## src/rtl/fifo_stream_reader.sv

```systemverilog
// Read-side master for the synchronous FIFO. It turns the FIFO's one-cycle read latency
// into a registered valid/ready stream, using a 2-entry skid buffer.
module fifo_stream_reader #(
    parameter int FIFO_WIDTH = 16,
    parameter int CNT_WIDTH  = 16
) (
    input  logic                  clk,
    input  logic                  rst_n,
    input  logic                  en,
    output logic                  fifo_rd_en,
    input  logic [FIFO_WIDTH-1:0] fifo_data_out,
    input  logic                  fifo_empty,
    input  logic                  fifo_underflow,
    output logic                  m_valid,
    output logic [FIFO_WIDTH-1:0] m_data,
    input  logic                  m_ready,
    output logic [CNT_WIDTH-1:0]  rd_count,
    output logic                  underflow_err
);

    logic [1:0]            occ_q, occ_d;
    logic                  inflight_q;
    logic [FIFO_WIDTH-1:0] head_q, head_d;
    logic [FIFO_WIDTH-1:0] tail_q, tail_d;
    logic [CNT_WIDTH-1:0]  cnt_q, cnt_d;
    logic                  uerr_q, uerr_d;

    logic       pop;
    logic       capture;
    logic [2:0] pending;

    assign pop     = (occ_q != 2'd0) & m_ready;
    assign capture = inflight_q;
    assign pending = {1'b0, occ_q} + {2'b00, inflight_q} - {2'b00, pop};

    // Reset gates the request directly so no read is issued while the buffer is held clear.
    assign fifo_rd_en = rst_n & en & ~fifo_empty & (pending < 3'd2);

    always_comb begin
        occ_d  = occ_q;
        head_d = head_q;
        tail_d = tail_q;
        case ({capture, pop})
            2'b10: begin
                occ_d = occ_q + 2'd1;
                if (occ_q == 2'd0) begin
                    head_d = fifo_data_out;
                end else begin
                    tail_d = fifo_data_out;
                end
            end
            2'b01: begin
                occ_d  = occ_q - 2'd1;
                head_d = tail_q;
            end
            2'b11: begin
                if (occ_q == 2'd1) begin
                    head_d = fifo_data_out;
                end else begin
                    head_d = tail_q;
                    tail_d = fifo_data_out;
                end
            end
            default: ;
        endcase
        cnt_d  = cnt_q + CNT_WIDTH'(pop);
        uerr_d = uerr_q | fifo_underflow;
    end

    always_ff @(posedge clk or negedge rst_n) begin
        if (!rst_n) begin
            occ_q      <= 2'd0;
            inflight_q <= 1'b0;
            head_q     <= '0;
            tail_q     <= '0;
            cnt_q      <= '0;
            uerr_q     <= 1'b0;
        end else begin
            occ_q      <= occ_d;
            inflight_q <= fifo_rd_en;
            head_q     <= head_d;
            tail_q     <= tail_d;
            cnt_q      <= cnt_d;
            uerr_q     <= uerr_d;
        end
    end

    assign m_valid       = (occ_q != 2'd0);
    assign m_data        = head_q;
    assign rd_count      = cnt_q;
    assign underflow_err = uerr_q;

    // The issue rule keeps occ + inflight <= 2, so a capture without a pop never meets a full buffer.
    a_no_overflow: assert property (@(posedge clk) disable iff (!rst_n)
        !(capture && !pop && occ_q == 2'd2));

endmodule

```

## config.mk

```make
export PLATFORM = asap7
export DESIGN_NAME = fifo_stream_reader
export DESIGN_NICKNAME = d
export VERILOG_FILES = /design/src/rtl/fifo_stream_reader.sv
export SDC_FILE = /design/constraint.sdc
export NUM_CORES = 1
export LEC_CHECK = 0
export BUFFER_PORTS_ARGS = -buffer_cell BUFx2_ASAP7_75t_R
export CORE_MARGIN = 1
export CORE_UTILIZATION = 60
export CORNER = WC
export DETAILED_ROUTE_END_ITERATION = 10
export PLACE_DENSITY_LB_ADDON = 0.3
export SLEW_MARGIN = 20
export SYNTH_ARGS = -nofsm -noshare
export SYNTH_HDL_FRONTEND = slang
export SYNTH_SLANG_ARGS = --single-unit
```

## constraint.sdc

```tcl
# times in ps, capacitances in fF
create_clock -name clk -period 820 [get_ports clk]
set_clock_uncertainty 10 [all_clocks]
set_input_delay 164 -clock clk [delete_from_list [all_inputs] [get_ports clk]]
set_output_delay 164 -clock clk [all_outputs]
set_load 1 [all_outputs]
```

==> results of run 1 <==
[sequential cells by signal (all words and copies together), names as in the netlist]
register	count
underflow_err	1
capture	1
rd_count	16
occ_q	2
tail_q	16
m_data	16
[power breakdown]
part / internal, uW / total [uW] / switching (uW) / leakage [uW]
Clock: 9.97 / 28.2 / 18.2 / 0.0114
Combinational: 72.9 / 132 / 58.5 / 0.248
Sequential: 96.6 / 114 / 17.2 / 0.133
[cells by family after synthesis]
kind of cell	share of synthesized area
AO/OA/AOI/OAI	0.212
AND/OR/NAND/NOR	0.136
buffers and inverters	0.0796
flip-flops	0.500
XOR/XNOR	0.0707
other	0.00111
[metrics by stage]
stage               hold slack, ps  instance area [um^2]
floorplan                     89.3                  41.6
global placement              90.5                  46.1
detailed placement            91.6                  46.1
CTS                           83.4                  46.8
global route                  82.0                  47.3
finish                        81.9                  47.3
[worst max-delay path by stage]
stage	depth (start not counted)	slack (ps)	startpoint	to
global route	4	239	rst_n	fifo_rd_en
global placement	5	218	m_ready	rd_count[7]
CTS	4	253	rst_n	fifo_rd_en
detailed placement	5	212	m_ready	rd_count[7]
finish	4	254	rst_n	fifo_rd_en
floorplan	3	372	m_ready	fifo_rd_en
[layout make-up]
type	count	share of cell area
Sequential cell	52	0.417
Multi-Input combinational cell	147	0.350
Timing Repair Buffer	59	0.0966
Tie cell	52	0.0481
Inverter	40	0.0373
Tap cell	58	0.0358
Clock buffer	6	0.0120
Clock inverter	2	0.00339
[per-layer routing]
layer  track usage  vias up  part of all wire
M2           0.174     1445              0.33
M4          0.0316       33              0.12
M7               0        -                 0
M1               -      974                 -
M6               0        0                 0
M5          0.0330        0             0.049
M3           0.166      174              0.50
[placed cells by master, fill, tap and decap left out, drive strengths merged]
cell type,n
BUF,65
DFFASRHQN,52
TIEHI,52
INV,42
OA21,36
OR2,18
NAND2,18
OAI21,17
XNOR2,16
OA22,15
OR4,5
OR3,5
OR5,4
AO21,4
NOR2,3
AND4,2
AND2,2
AOI211,1
XOR2,1
==> summary.txt, run 1 <==
Run status
  • Outcome: completed

Synth
  • Area share of the largest cell type after synthesis: 0.500
  • Synth warn: 1
  • Mapped Area: 39.4 um^2
  • Synth top area cells: DFFASRHQNx1 50%, OA21x2 9.3%, OA22x2 5.6%
  • Seq/Total Area, Yosys: 0.500
  • Most frequent cell after synthesis: DFFASRHQNx1
  • Post-synthesis async set-or-reset flop share: 1.00
  • Most common library cells after synthesis: 52 x DFFASRHQNx1, 40 x INVx1, 36 x OA21x2, 18 x NAND2x1, 18 x OR2x2
  • Top_reg_cell synth: DFFASRHQNx1
  • Leading area contributor after synthesis: DFFASRHQNx1
  • Synth Area per Inst: 0.154 um^2
  • #FFs+latches synth: between 50 and 60
  • Yosys cell types: 25
  • Synth Instances: 256

Die
  • Die Area: 102 um^2
  • IO Count: 57
  • Starting Density: 0.625
  • FP Rows: 29
  • DIE HEIGHT: 10.1 um
  • Core Area: 63.0 um^2
  • Die width: 10.1 um

Placed design
  • GPL Wtd Cong: 0.533
  • Setup slack at placement: 212 ps
  • Placed Cells: 406
  • Post-DP HPWL: 462 um
  • Port-buffer cells: 56

Timing
  • Final Hold Viols: 0
  • Setup TNS: 0 ps
  • RSZ-0062 raised after global routing: false
  • Worst Max-Slew Pin Slew: around 230 ps
  • Fmax: 1770 MHz
  • Minimum clock period after layout: 566 ps
  • # setup viols final: 0
  • Max transition margin: 0.279
  • Max Slew Vio Count: 0
  • Worst Slack Setup Final: 254 ps
  • Crit share post-route: 0.690

Worst setup path
  • CP startpoint kind: input pin
  • CP dominant cell by count: BUFx2
  • Reg2Reg Depth: 4
  • Worst Path Buf+Inv: 2
  • CP cell instances: BUFx2 -> AND4x1 -> OA21x2 -> BUFx2
  • Gate family responsible for the most delay along the worst path: buffers and inverters
  • Slowest cell on the critical path: BUFx2
  • CP endpoint kind: primary output
  • Critical path class: in2out
  • FF-to-FF Start: occ_q[0]
  • Reg2reg end: rd_count[7]
  • WP data arrival: between 300 and 400 ps
  • Flop2flop setup slack: 308 ps
  • Critical Path Fanout Max: 25
  • Worst EP required: about 650 ps
  • Slowest cell delay on critical path: 84 ps

Power
  • Peak VDD IR: 1.71 mV
  • Leak Pwr: ~0.4 uW
  • Total chip power: about 270 uW
  • Pwr/cell area: 5790 mW/mm^2

Route
  • WL final: 647 um
  • M2 WL: approximately 210 um
  • First-pass DRT Iterations: 2
  • Wire per inst: 1.56 um
  • Initial DRC Count: 47
  • DR DRC count: 0
  • DR WL M3: 324 um
  • Wire length on M4: 76 um
  • Vias: 2,626
  • Post-DRT Antenna Nets: 0
  • DR vias/cell: about 6.3

Clock tree
  • CTS Buf Count: 5
  • Cts repair resizes: 0
  • Hold buffers post-CTS: 0
  • CTS tree: done
  • Max Root-Sink Buffers: 2
  • H-tree Lvls: 2
  • Clock-pin slew on the worst setup and hold paths: 69 ps
  • Postcts setup bufs: 0
  • Clock sink count: 52
  • Insertion delay to the later sink of the worst-skew pair: roughly 85 ps
  • CTS root buffer: BUFx2

Global route
  • First-pass GRT wire length: between 1 and 1.5 mm
  • GRT Util Overall: 0.0822
  • Total gr overflow: 0
  • Largest net degree at the start of global routing: 35
  • Vias in the first global route: around 2,500

Worst hold path
  • Hold Path Class: in2async

Finish
  • Non-filler cells in the finished layout: about 420
  • Nets@finish: about 380
  • Diode count: 0
  • Share of layout cells above drive strength 1: 0.444
  • Register Area: about 20 um^2
  • Fillers: approximately 340
  • Area of the multi-input gates: roughly 17 um^2
  • Final core utilization: 0.750
  • Layout area overhead: 19.9%

Run
  • Max Cap Violations: 0
(Power assumes the default switching activity.)
==> run 2: changes to the inputs <==
- CORE_UTILIZATION: 60 -> 56
- clock period: 820 -> 585 ps (I/O delays scaled with it)
==> run 2 against run 1 <==
Effect of this change: power grew 38%; count of clock-buffer cells in the layout is the same; clock power grew 43%; largest power group unchanged; core utilization shrank 5.1 points; register-to-register slack lost 230 ps; sequential share of layout area grew 0.13 points; critical path depth is the same; global-route usage shrank 0.67 points; critical path type is now reg2reg; design area shrank 0.31%; via count shrank 4.0%; combinational power grew 36%.
==> summary.txt, run 2 (same netlist as run 1, synthesis figures left out) <==
Die
  • FP Rows: 30 (+3.4%)
  • Starting Density: 0.585 (-0.0405)
  • Die width: 10.4 um (+2.8%)
  • IO Count: 57 (unchanged)
  • Die Area: 108 um^2 (+5.7%)
  • Core Area: 67.4 um^2 (+6.9%)
  • DIE HEIGHT: 10.4 um (+2.8%)

Global route
  • Largest net degree at the start of global routing: 43 (+23%)
  • Vias in the first global route: 2,535 (+0.079%)
  • GRT Util Overall: 0.0755 (-0.00668)
  • Total gr overflow: 0 (unchanged)
  • First-pass GRT wire length: 1.08 mm (-0.19%)

Clock tree
  • CTS tree: done
  • H-tree Lvls: 2 (unchanged)
  • Cts repair resizes: 0 (unchanged)
  • CTS Buf Count: 5 (unchanged)
  • Clock sink count: 52 (unchanged)
  • Clock-pin slew on the worst setup and hold paths: 70 ps (about the same)
  • Hold buffers post-CTS: 0 (unchanged)
  • Postcts setup bufs: 0 (unchanged)
  • Insertion delay to the later sink of the worst-skew pair: 87 ps (+2 ps)
  • Max Root-Sink Buffers: 2 (unchanged)
  • CTS root buffer: BUFx2

Worst setup path
  • Critical Path Fanout Max: 13 (-48%)
  • CP cell instances: AND2x4 -> OR5x1 -> OR5x2 -> XNOR2x2
  • WP data arrival: 558 ps (+165 ps)
  • Critical path class: reg2reg
  • Worst EP required: 638 ps (-8 ps)
  • Reg2reg end: rd_count[7]
  • Reg2Reg Depth: 4 (unchanged)
  • FF-to-FF Start: occ_q[0]
  • CP startpoint kind: register
  • Slowest cell delay on critical path: 145 ps (+61 ps)
  • Flop2flop setup slack: 81 ps (-227 ps)
  • CP endpoint kind: register
  • Slowest cell on the critical path: DFFASRHQNx1

Route
  • Wire per inst: 1.55 um (-0.63%)
  • Vias: 2,520 (-4.0%)
  • Post-DRT Antenna Nets: 0 (unchanged)
  • Initial DRC Count: 36 (-23%)
  • WL final: 646 um (-0.15%)
  • DR vias/cell: 6.03 (-4.5%)
  • DR DRC count: 0 (unchanged)
  • First-pass DRT Iterations: 2 (unchanged)

Finish
  • Fillers: 367 (+9.2%)
  • Share of layout cells above drive strength 1: 0.444 (unchanged)
  • Layout area overhead: 19.6%
  • Area of the multi-input gates: 16.5 um^2 (unchanged)
  • Final instance area: 47.1 um^2 (-0.31%)
  • Register Area: 19.7 um^2 (unchanged)
  • Commonest non-fill, non-tap cell in the layout: BUFx2
  • Nets@finish: 379 (unchanged)
  • Most frequent cells in the layout: 62 x BUFx2, 52 x DFFASRHQNx1, 52 x TIEHIx1
  • Diode count: 0 (unchanged)
  • Non-filler cells in the finished layout: 418 (+0.48%)

Timing
  • Crit share post-route: 0.862
  • # setup viols final: 0 (unchanged)
  • RSZ-0062 raised after global routing: false
  • Setup TNS: 0 ps (unchanged)
  • Worst Max-Slew Pin Slew: 233 ps (+2.62 ps)
  • Final Hold Viols: 0 (unchanged)
  • Fin Hold WS: 6.29 ps (-75.6 ps)
  • Max Slew Vio Count: 0 (unchanged)
  • Fmax: 1980 MHz
  • Max transition margin: 0.271 (-0.00819)
  • Minimum clock period after layout: about 500 ps

Placed design
  • Placed Cells: 410 (+0.99%)
  • Post-DP HPWL: 464 um (+0.52%)
  • GPL Wtd Cong: 0.539 (+1.1%)
  • Area post-placement: 46.4 um^2 (+0.57%)
  • Port-buffer cells: 56 (unchanged)

Power
  • Peak VDD IR: 2.16 mV (+27%)
  • Leak Pwr: 0.387 uW (-1.4%)
  • Total chip power: 379 uW (+38%)
  • Pwr/cell area: 8040 mW/mm^2 (+39%)

Run status
  • Outcome: completed

Worst hold path
  • Hold Path Class: in2async

Run
  • Max Cap Violations: 0 (unchanged)
==> run 2: cell types whose count changed in the layout (fill, tap and decap cells not counted) <==
cell,previous run,this run
BUFx3,0,1
BUFx10,3,1
BUFx5,0,1
==> run 2: final cells by class <==
class	instances	share of cell area
clock buffers	6	0.0121
clock inverters	2	0.00340
inverters	40	0.0374
multi-input cells	147	0.351
flip-flops and latches	52	0.418
well taps	60	0.0371
tie cells	52	0.0483
repair buffers	59	0.0925
==> run 2: report_power, final <==
group | switching [uW] | internal, uW
clock | 26.2 | 14.0
sequential | 23.5 | 135
combinational | 81.0 | 98.3
total | 131 | 248
==> run 2: worst max-delay path, delay by kind of cell, from the launching register on <==
family	cells	cell delay, ps
xor+xnor	1	46
flops	1	145
simple gates	3	280
==> run 2: routing by layer <==
layer | GRT usage | routed length, um
M4 | 0.0275 | 50
M6 | 0 | 0
M3 | 0.159 | 332
M7 | 0 | 0
M2 | 0.157 | 234
M5 | 0.0244 | 28
==> run 2: how the worst max path moves through the flow <==
stage	from	slack [ps]	to
after floorplan	rd_count[4]	147	rd_count[14]
after global placement	occ_q[0]	96	rd_count[7]
after detailed placement	occ_q[0]	91	rd_count[7]
after CTS	occ_q[1]	81	fifo_rd_en
after global routing	occ_q[1]	67	fifo_rd_en
final	occ_q[0]	81	rd_count[7]
==> run 2: through the flow <==
stage / worst slack [ps] / utilization
4_1_cts: 80.9 / 0.699
3_5_place_dp: 91.2 / 0.689
2_1_floorplan: 147 / -
6_report: 80.7 / 0.699
3_3_place_gp: 95.6 / 0.689
5_1_grt: 67.1 / 0.699
==> run 3: changes to the inputs <==
- CORE_UTILIZATION: 56 -> 53
- SLEW_MARGIN: 20 -> 25
==> run 3 against run 2 <==
Effect of this change: via count grew 4.4%; setup slack got worse by 1.8 ps; design area increased by 2.1%; worst hold slack improved by 15 ps; die area grew 4.6%; global-route usage up 0.18 points; count of clock-buffer cells in the layout is 2 higher; sequential power hardly changed; register-to-register slack worse by 2 ps; first-iteration DRC count is 50% higher; combinational power increased by 3%; critical endpoint unchanged; largest cell class unchanged.
==> summary.txt, run 3 (same netlist as run 1, synthesis figures left out) <==
Die
  • Die width: 10.6 um (+2.3%)
  • Die Area: 113 um^2 (+4.6%)
  • DIE HEIGHT: 10.6 um (+2.3%)
  • Starting Density: 0.548 (-0.0367)
  • Core Area: 71.9 um^2 (+6.7%)
  • IO Count: 57 (unchanged)
  • FP Rows: 31 (+3.3%)

Clock tree
  • Hold buffers post-CTS: 0 (unchanged)
  • Clock sink count: 52 (unchanged)
  • Cts repair resizes: 0 (unchanged)
  • CTS Buf Count: 5 (unchanged)
  • Insertion delay to the later sink of the worst-skew pair: 85 ps (-2 ps)
  • CTS root buffer: BUFx2
  • Max Root-Sink Buffers: 2 (unchanged)
  • H-tree Lvls: 2 (unchanged)
  • CTS tree: done
  • Postcts setup bufs: 0 (unchanged)
  • Clock-pin slew on the worst setup and hold paths: 66 ps (-5 ps)

Worst setup path
  • Flop2flop setup slack: 79 ps (-2 ps)
  • Gate family responsible for the most delay along the worst path: simple AND/OR/NAND/NOR gates
  • Critical path class: reg2reg
  • CP endpoint kind: register
  • Reg2reg end: rd_count[7]
  • CP cell instances: AND2x4 -> OR5x1 -> OR5x2 -> XNOR2x2
  • Worst Path Buf+Inv: 0 (unchanged)
  • CP startpoint kind: register
  • Reg2Reg Depth: 4 (unchanged)
  • Slowest cell delay on critical path: 144 ps (about the same)
  • Worst EP required: 636 ps (-2 ps)
  • Slowest cell on the critical path: DFFASRHQNx1
  • FF-to-FF Start: occ_q[0]
  • WP data arrival: 557 ps (about the same)
  • Critical Path Fanout Max: 13 (unchanged)

Timing
  • Fmax: 1980 MHz (-0.35%)
  • Setup TNS: 0 ps (unchanged)
  • Minimum clock period after layout: 506 ps (+1.75 ps)
  • Fin Hold WS: 21.2 ps (+14.9 ps)
  • Max Slew Vio Count: 0 (unchanged)
  • # setup viols final: 0 (unchanged)
  • RSZ-0062 raised after global routing: false
  • Crit share post-route: 0.865 (+0.00300)
  • Worst Max-Slew Pin Slew: 213 ps (-20.3 ps)
  • Max transition margin: 0.335 (+0.0636)
  • Final Hold Viols: 0 (unchanged)

Route
  • First-pass DRT Iterations: 2 (unchanged)
  • DR vias/cell: 6.21 (+2.9%)
  • Wire per inst: 1.59 um (+3.2%)
  • DR DRC count: 0 (unchanged)
  • Initial DRC Count: 54 (+50%)
  • WL final: 676 um (+4.6%)
  • Post-DRT Antenna Nets: 0 (unchanged)
  • Vias: 2,631 (+4.4%)

Finish
  • Share of layout cells above drive strength 1: 0.448 (+0.00338)
  • Nets@finish: 383 (+1.1%)
  • Layout area overhead: 22.1%
  • Diode count: 0 (unchanged)
  • Final instance area: 48.1 um^2 (+2.1%)
  • Non-filler cells in the finished layout: 424 (+1.4%)
  • Commonest non-fill, non-tap cell in the layout: BUFx2
  • Most frequent cells in the layout: 63 x BUFx2, 52 x DFFASRHQNx1, 52 x TIEHIx1

Placed design
  • Area post-placement: 46.8 um^2 (+1.0%)
  • Port-buffer cells: 56 (unchanged)
  • GPL Wtd Cong: 0.536 (-0.46%)
  • Post-DP HPWL: 491 um (+5.9%)
  • Placed Cells: 414 (+0.98%)

Global route
  • Largest net degree at the start of global routing: 34 (-21%)
  • First-pass GRT wire length: 1.12 mm (+3.9%)
  • Total gr overflow: 0 (unchanged)
  • GRT Util Overall: 0.0774 (+0.00183)
  • Vias in the first global route: 2,524 (-0.43%)

Run
  • Max Cap Violations: 0 (unchanged)

Run status
  • Outcome: completed

Power
  • Peak VDD IR: 2.37 mV (+9.5%)
  • Pwr/cell area: 8160 mW/mm^2 (+1.5%)
  • Leak Pwr: 0.406 uW (+4.9%)

Worst hold path
  • Hold Path Class: in2async
-- run 3: cell count changes in the layout (fill, tap and decap cells not counted) --
cell	delta
BUFx6f	+3
BUFx10	+3
BUFx8	+1
INVx2	-1
BUFx3	-1
INVx3	-1
INVx1	+1
INVx4	-1
BUFx2	+1
BUFx5	-1
-- run 3: worst max-delay path by stage --
stage	end	start	cells past startpoint	slack [ps]
after floorplan	rd_count[14]	rd_count[4]	4	147
after global placement	rd_count[7]	occ_q[0]	4	94
after detailed placement	rd_count[7]	occ_q[0]	4	89
after CTS	rd_count[7]	occ_q[0]	4	79
after global routing	fifo_rd_en	occ_q[1]	4	69
final	rd_count[7]	occ_q[0]	4	79
-- run 3: area by class of cell --
cell class,count,area (um^2)
clock buffer,8,0.948
fill,372,23.8
inverter,40,1.75
multi-input combinational,147,16.5
sequential,52,19.7
tap,62,1.81
tie,52,2.27
timing repair buffer,63,5.07
-- run 3: where the power goes --
part / leakage (uW) / internal [uW] / switching [uW]
sequential: 0.133 / 135 / 23.8
combinational: 0.257 / 103 / 83.0
clock: 0.0165 / 22.7 / 24.6
total: 0.406 / 261 / 131
-- run 3: routing by layer --
metal | vias up | track usage | routed length [um]
M1 | 984 | - | -
M7 | - | 0 | 0
M5 | 0 | 0.0279 | 33
M3 | 171 | 0.162 | 344
M6 | 0 | 0 | 0
M2 | 1439 | 0.159 | 235
M4 | 37 | 0.0290 | 63
-- run 3: per-stage QoR --
stage                     worst slack, ps  power (uW)   util
after floorplan                       147         308      -
after global placement               94.5         339  0.646
after detailed placement             88.5         344  0.652
after CTS                            79.3         390  0.665
after global routing                 69.1         408  0.669
final                                79.0         392  0.669
